$ cat config.mk
export PLATFORM = ihp-sg13g2
export DESIGN_NAME = add_round_key_stage_flat
export DESIGN_NICKNAME = d
export VERILOG_FILES = /design/src/rtl/add_round_key_stage_if.sv /design/src/rtl/add_round_key_stage.sv /design/src/flat_wrapper.sv
export SDC_FILE = /design/constraint.sdc
export NUM_CORES = 2
export LEC_CHECK = 0
export ABC_AREA = 1
export BUFFER_PORTS_ARGS = -buffer_cell sg13g2_buf_2
export CORE_ASPECT_RATIO = 1.75
export CORE_MARGIN = 20
export CORE_UTILIZATION = 35
export DETAILED_ROUTE_END_ITERATION = 7
export GPL_ROUTABILITY_DRIVEN = 0
export PLACE_DENSITY = 0.52
export SLEW_MARGIN = 20
export SYNTH_ARGS = -nofsm -noshare
export SYNTH_HDL_FRONTEND = slang
export SYNTH_SLANG_ARGS = --single-unit
$ cat constraint.sdc
create_clock -name clk -period 2.2 [get_ports clk]
set_clock_uncertainty 0.15 [all_clocks]
set_input_delay 0.44 -clock clk [delete_from_list [all_inputs] [get_ports clk]]
set_output_delay 0.44 -clock clk [all_outputs]
set_load 0.005 [all_outputs]
$ cat src/rtl/add_round_key_stage_if.sv
// Stream and key-load signals of the AddRoundKey stage.
// slave is the stage's own view; master is the view of whoever drives it.
interface add_round_key_stage_if;
    // Round-key loading
    logic         key_wr_en;
    logic [3:0]   key_wr_idx;
    logic [127:0] key_wr_data;
    logic         key_clr;
    logic         keys_ready;

    // Upstream beat (from MixColumns, or the final-round bypass)
    logic         in_valid;
    logic         in_ready;
    logic [127:0] in_state;
    logic [3:0]   in_round;
    logic         in_last;

    // Downstream beat
    logic         out_valid;
    logic         out_ready;
    logic [127:0] out_state;
    logic [3:0]   out_round;
    logic         out_last;

    // Sticky out-of-range round indication
    logic         err_round;

    modport slave (
        input  key_wr_en, key_wr_idx, key_wr_data, key_clr,
        input  in_valid, in_state, in_round, in_last,
        input  out_ready,
        output keys_ready, in_ready,
        output out_valid, out_state, out_round, out_last,
        output err_round
    );

    modport master (
        output key_wr_en, key_wr_idx, key_wr_data, key_clr,
        output in_valid, in_state, in_round, in_last,
        output out_ready,
        input  keys_ready, in_ready,
        input  out_valid, out_state, out_round, out_last,
        input  err_round
    );
endinterface

$ cat src/rtl/add_round_key_stage.sv
// AES AddRoundKey pipeline stage.
// Each accepted beat is XORed with the round key picked by its round tag and
// queued in a two-entry skid buffer (head register drives the outputs, skid
// register absorbs one extra beat under backpressure). in_ready is registered
// and never looks at out_ready combinationally.
module add_round_key_stage #(
    parameter int NUM_ROUNDS = 10
) (
    input logic                  clk,
    input logic                  rst,
    add_round_key_stage_if.slave bus
);

    localparam logic [3:0] MAX_ROUND = 4'(NUM_ROUNDS);

    typedef struct packed {
        logic [127:0] state;
        logic [3:0]   round;
        logic         last;
    } beat_t;

    logic [127:0]      key_mem [NUM_ROUNDS+1];
    logic [NUM_ROUNDS:0] loaded;
    logic              keys_ready_q;
    logic              in_ready_q;
    logic              err_q;
    logic [1:0]        occ_q;
    beat_t             head_q;
    beat_t             skid_q;

    logic              key_wr_ok;
    logic              round_ok;
    logic [127:0]      round_key;
    logic              push;
    logic              pop;
    logic [1:0]        occ_d;
    beat_t             in_beat;

    // Key selection, handshakes and next occupancy.
    // NOTE: every signal gets a value on every path through this block, so no latch is inferred.
    always_comb begin
        key_wr_ok = bus.key_wr_en && (bus.key_wr_idx <= MAX_ROUND);
        round_ok  = (bus.in_round <= MAX_ROUND);
        round_key = '0;
        if (round_ok) begin
            round_key = key_mem[bus.in_round];
        end
        push          = bus.in_valid && in_ready_q;
        pop           = (occ_q != 2'd0) && bus.out_ready;
        occ_d         = occ_q + {1'b0, push} - {1'b0, pop};
        in_beat.state = bus.in_state ^ round_key;
        in_beat.round = bus.in_round;
        in_beat.last  = bus.in_last;
    end

    // Round-key storage; a beat reading the same index this cycle still sees the old key.
    // NOTE: key contents carry no reset; only their loaded flags do, which is what gates use.
    always_ff @(posedge clk) begin
        if (key_wr_ok) begin
            key_mem[bus.key_wr_idx] <= bus.key_wr_data;
        end
    end

    // Loaded flags, registered readiness, occupancy and the sticky round error.
    // NOTE: state registers use non-blocking assignments so every block sees pre-edge values.
    always_ff @(posedge clk) begin
        if (!rst) begin
            loaded       <= '0;
            keys_ready_q <= 1'b0;
            in_ready_q   <= 1'b0;
            err_q        <= 1'b0;
            occ_q        <= 2'd0;
        end else begin
            if (bus.key_clr) begin
                loaded <= '0;
            end else if (key_wr_ok) begin
                loaded[bus.key_wr_idx] <= 1'b1;
            end
            keys_ready_q <= &loaded;
            in_ready_q   <= (&loaded) && (occ_d < 2'd2);
            if (push && !round_ok) begin
                err_q <= 1'b1;
            end
            occ_q <= occ_d;
        end
    end

    // Head entry: refilled from the skid slot when full, else straight from the input.
    always_ff @(posedge clk) begin
        if (!rst) begin
            head_q <= '0;
        end else if (pop && (occ_q == 2'd2)) begin
            head_q <= skid_q;
        end else if (push && ((occ_q == 2'd0) || pop)) begin
            head_q <= in_beat;
        end
    end

    // Skid entry: holds the second beat while the head is stalled.
    always_ff @(posedge clk) begin
        if (push && (((occ_q == 2'd1) && !pop) || ((occ_q == 2'd2) && pop))) begin
            skid_q <= in_beat;
        end
    end

    assign bus.keys_ready = keys_ready_q;
    assign bus.in_ready   = in_ready_q;
    assign bus.out_valid  = (occ_q != 2'd0);
    assign bus.out_state  = head_q.state;
    assign bus.out_round  = head_q.round;
    assign bus.out_last   = head_q.last;
    assign bus.err_round  = err_q;

endmodule

$ cat src/flat_wrapper.sv
// flat-port wrapper written by rule: the top's interface ports become plain ports
module add_round_key_stage_flat 
#(
    parameter int NUM_ROUNDS = 10
)
  (clk, rst, bus_key_wr_en, bus_key_wr_idx, bus_key_wr_data, bus_key_clr, bus_in_valid, bus_in_state, bus_in_round, bus_in_last, bus_out_ready, bus_keys_ready, bus_in_ready, bus_out_valid, bus_out_state, bus_out_round, bus_out_last, bus_err_round);
  add_round_key_stage_if bus_i ();
  input logic clk;
  input logic rst;
  input wire logic [$bits(bus_i.key_wr_en)-1:0] bus_key_wr_en;
  input wire logic [$bits(bus_i.key_wr_idx)-1:0] bus_key_wr_idx;
  input wire logic [$bits(bus_i.key_wr_data)-1:0] bus_key_wr_data;
  input wire logic [$bits(bus_i.key_clr)-1:0] bus_key_clr;
  input wire logic [$bits(bus_i.in_valid)-1:0] bus_in_valid;
  input wire logic [$bits(bus_i.in_state)-1:0] bus_in_state;
  input wire logic [$bits(bus_i.in_round)-1:0] bus_in_round;
  input wire logic [$bits(bus_i.in_last)-1:0] bus_in_last;
  input wire logic [$bits(bus_i.out_ready)-1:0] bus_out_ready;
  output wire logic [$bits(bus_i.keys_ready)-1:0] bus_keys_ready;
  output wire logic [$bits(bus_i.in_ready)-1:0] bus_in_ready;
  output wire logic [$bits(bus_i.out_valid)-1:0] bus_out_valid;
  output wire logic [$bits(bus_i.out_state)-1:0] bus_out_state;
  output wire logic [$bits(bus_i.out_round)-1:0] bus_out_round;
  output wire logic [$bits(bus_i.out_last)-1:0] bus_out_last;
  output wire logic [$bits(bus_i.err_round)-1:0] bus_err_round;
  assign bus_i.key_wr_en = bus_key_wr_en;
  assign bus_i.key_wr_idx = bus_key_wr_idx;
  assign bus_i.key_wr_data = bus_key_wr_data;
  assign bus_i.key_clr = bus_key_clr;
  assign bus_i.in_valid = bus_in_valid;
  assign bus_i.in_state = bus_in_state;
  assign bus_i.in_round = bus_in_round;
  assign bus_i.in_last = bus_in_last;
  assign bus_i.out_ready = bus_out_ready;
  assign bus_keys_ready = bus_i.keys_ready;
  assign bus_in_ready = bus_i.in_ready;
  assign bus_out_valid = bus_i.out_valid;
  assign bus_out_state = bus_i.out_state;
  assign bus_out_round = bus_i.out_round;
  assign bus_out_last = bus_i.out_last;
  assign bus_err_round = bus_i.err_round;
  add_round_key_stage #(.NUM_ROUNDS(NUM_ROUNDS)) u_core (.clk(clk), .rst(rst), .bus(bus_i));
endmodule
==> reports/qor.json <==
{
  "run_status": "finished with violations",
  "failed_checks": "negative setup slack",
  "drtAntennaViolNets": 0,
  "tritoncts.num_buffers": 253,
  "numPlacedInstances": 12700,
  "power_leakage_uw": 16.3,
  "synthToLayoutAreaGrowth_pct": 25.2,
  "post_layout_nonfiller_instances": 13200,
  "worstSetupStartpointType": "input pin",
  "critPathMaxStageDelay_ps": 380,
  "tightest_slew_ps": 437,
  "timing.final.crit_share_pct": 103,
  "fin_crit_ps": 2260,
  "dp_slack_ps": -287,
  "whs_path_depth": 2,
  "grt_antenna_before_repair": 10,
  "crit_path_end_kind": "flop",
  "detailed_place_hpwl_mm": 313,
  "holdBufCountCts": 254,
  "power.switching_fraction_pct": 19.2,
  "netlist_area_um2": 154000,
  "synth-main-ff-cell": "sg13g2_dfrbpq_1",
  "switchingPower_uw": 16500,
  "worst_path_max_delay_cell": "sg13g2_dlygate4sd3_1",
  "power.internal_uw": 69600,
  "die_y_um": 917,
  "grt_max_degree": 9,
  "routed_wire_length_per_instance_um": 29.7,
  "wl_mm": 393,
  "drt_pre_antenna_iters": 5,
  "die_area_um2": 496000,
  "critPathRequiredTime_ps": 2340,
  "pwr-share-clk_pct": 31.7,
  "slew_headroom_pct": 82.6,
  "grt_pass1_wl_mm": 574,
  "post_cts.repair.setup_buffers": 0,
  "clockBufferDepth": 4,
  "synth_sequential_area_ratio_pct": 53.8,
  "synth.top_cell.area_share_pct": 53.8,
  "worst_reg2reg_path_depth": 15,
  "clkSlewWorstSetupHoldPaths_ps": 20,
  "share_of_power_burned_in_combinational_logic_pct": 10.1,
  "path_depth": 11,
  "pins_over_their_fanout_limit": 0,
  "root_buffer": "sg13g2_buf_16",
  "cts_resized": 0,
  "critical_path_arrival_ps": 2400,
  "starting_utilization_of_the_core_area_pct": 35.2,
  "worst_setup_path_startpoint": "bus_key_wr_idx[3]",
  "syn-instance-count": 9939,
  "floorplan.tapcells": 0,
  "critPathMaxFanout": 8,
  "ctsHtreeMaxLevel": 5,
  "grt_pass1_vias": 74300,
  "setup-tns-final_ps": -151,
  "final_common_cell": "sg13g2_nand2_1",
  "clk-insertion-delay-late_ps": 440,
  "drive_above_1_share_pct": 11.8,
  "crit_buf_inv": 7,
  "fp.dieW_um": 541,
  "std_cell_rows": 231,
  "vias": 74300,
  "drv.max_cap_violation_count": 0,
  "synth.lib_cells_used.distinct": 28,
  "cts_tree": "done",
  "port_buffers": 407,
  "worst_hold_path_type": "flop to flop",
  "critical-path-top-delay-family": "buffers and inverters",
  "synth.largest_area_cell": "sg13g2_dfrbpq_1",
  "power_density_nw_per_um2": 447,
  "all_layer_gr_usage_pct": 9.92,
  "critPathKind": "input pin to flop",
  "irDropWorstVdd_mv": 18.5,
  "cp_cell_sequence": "dlygate4sd3_1, buf_2, nand2b_1, nor2_1, nand2_1, buf_16, buf_16, buf_1, buf_2, buf_1, o21ai_1",
  "worst_reg_to_reg_setup_slack_ps": 290,
  "drc": 0,
  "final_max_slew_viols": 0,
  "vias_per_cell": 5.61,
  "yosysWarnings": 1,
  "post-route-worst-setup-slack_ps": -61.0,
  "io-pin-count": 408,
  "core-area_um2": 437000,
  "overflow": 0,
  "final_hold_viol_count": 0,
  "worst_r2r_startpoint": "u_core.occ_q[1]",
  "clock_sinks": 1690,
  "seq_power_share_pct": 58.2,
  "setup_viol": 4,
  "hp-start": "u_core.key_mem[1][111]",
  "hold-worst-slack_ps": 135,
  "synth.avg_cell_area_um2": 15.5,
  "final_cell_mix": "2182 x sg13g2_nand2_1, 1690 x sg13g2_dfrbpq_1, 1690 x sg13g2_tiehi",
  "drt_iter0_drc": 3680,
  "postSynthRegisterBits": 1690,
  "timing.hold.worst_endpoint": "u_core.key_mem[1][111]",
  "post_synth_main_area_contributors": "sg13g2_dfrbpq_1 54%, sg13g2_nand2_1 10%, sg13g2_o21ai_1 9.3%, sg13g2_a21oi_1 5.1%, sg13g2_nand3_1 4.9%",
  "rsz0062_at_grt": "no",
  "net_count_reported_at_finish": 13500,
  "max_freq_mhz": 442,
  "worst_r2r_endpoint": "u_core.skid_q[89]"
}
logic make-up (layout without fill, tap and decap cells):
| group | count (synthesis) | in the layout | synth area share [%] |
|---|---|---|---|
| multiplexers | 1 | 1 | 0.0118 |
| other | 1 | 1693 | 0.00472 |
| AO/OA/AOI/OAI | 2486 | 2486 | 14.8 |
| flip-flops | 1690 | 1690 | 53.8 |
| AND/OR/NAND/NOR | 4238 | 4238 | 22.7 |
| buffers and inverters | 1523 | 3125 | 8.68 |
through the flow:
step	util, %	cell area [um2]	total power, uW
after floorplan	-	166000	55700
after global placement	40.3	176000	58500
after detailed placement	40.3	176000	58800
after CTS	44.1	193000	86400
final	44.1	193000	86100
after global routing	44.1	193000	89000
flip-flops by register name (all words and copies together), names as in the netlist:
register               cells
u_core.key_mem          1408
u_core.skid_q            133
u_core.bus.out_state     128
u_core.loaded             11
u_core.bus.out_round       4
u_core.occ_q               2
u_core.bus.err_round       1
u_core.bus.in_ready        1
u_core.bus.keys_ready      1
u_core.bus.out_last        1
routing by layer:
layer | GRT usage (%) | routed length, um | up-vias
Metal5 | 0 | 45 | -
Metal4 | 0.249 | 12000 | 8
Metal3 | 14.2 | 154000 | 1332
Metal2 | 26.4 | 227000 | 34200
Metal1 | - | - | 38800
worst register-to-register path: stages, from the launching register on:
cell and delay, ps:
sg13g2_dfrbpq_1 210, sg13g2_inv_2 50, sg13g2_nor2_2 50, sg13g2_nand2_1 170
sg13g2_inv_4 60, sg13g2_a21oi_2 40, sg13g2_nor2_2 60, sg13g2_inv_2 40
sg13g2_a21oi_1 140, sg13g2_buf_8 150, sg13g2_buf_16 100, sg13g2_buf_8 110
sg13g2_buf_8 70, sg13g2_buf_1 170, sg13g2_and3_1 170, sg13g2_a21oi_1 30
area by class of cell:
| cell class | instances | area [um2] |
|---|---|---|
| fillers | 26900 | 245000 |
| flip-flops and latches | 1690 | 82800 |
| multi-input cells | 6725 | 57700 |
| repair buffers | 2194 | 24100 |
| tie cells | 1690 | 12300 |
| clock buffers | 266 | 12100 |
| inverters | 665 | 3670 |
| diodes | 3 | 16.3 |
cells in the mapped netlist (11+ instances only):
master	count
sg13g2_a21oi_1	868
sg13g2_a21oi_2	40
sg13g2_and3_1	129
sg13g2_buf_1	229
sg13g2_buf_16	11
sg13g2_buf_2	359
sg13g2_buf_4	203
sg13g2_buf_8	56
sg13g2_dfrbpq_1	1690
sg13g2_inv_1	656
sg13g2_nand2_1	2182
sg13g2_nand2_2	237
sg13g2_nand2b_1	296
sg13g2_nand2b_2	50
sg13g2_nand3_1	838
sg13g2_nor2_1	442
sg13g2_nor2b_1	21
sg13g2_nor3_1	34
sg13g2_o21ai_1	1573
how the worst max path moves through the flow:
stage,endpoint
floorplan,u_core.bus.out_state[77]
global placement,u_core.bus.out_state[95]
detailed placement,u_core.bus.out_state[95]
CTS,u_core.skid_q[89]
global route,u_core.key_mem[1][60]
finish,u_core.key_mem[1][60]
power by group through the flow:
stage	combinational (uW)	clock (uW)	sequential, uW
final	8670	27300	50100
after global routing	9850	28700	50500
after CTS	8670	27500	50100
after detailed placement	8330	0	50400
after global placement	8150	0	50300
after floorplan	5890	0	49800
Note: power is estimated with default switching activity, not from simulation.
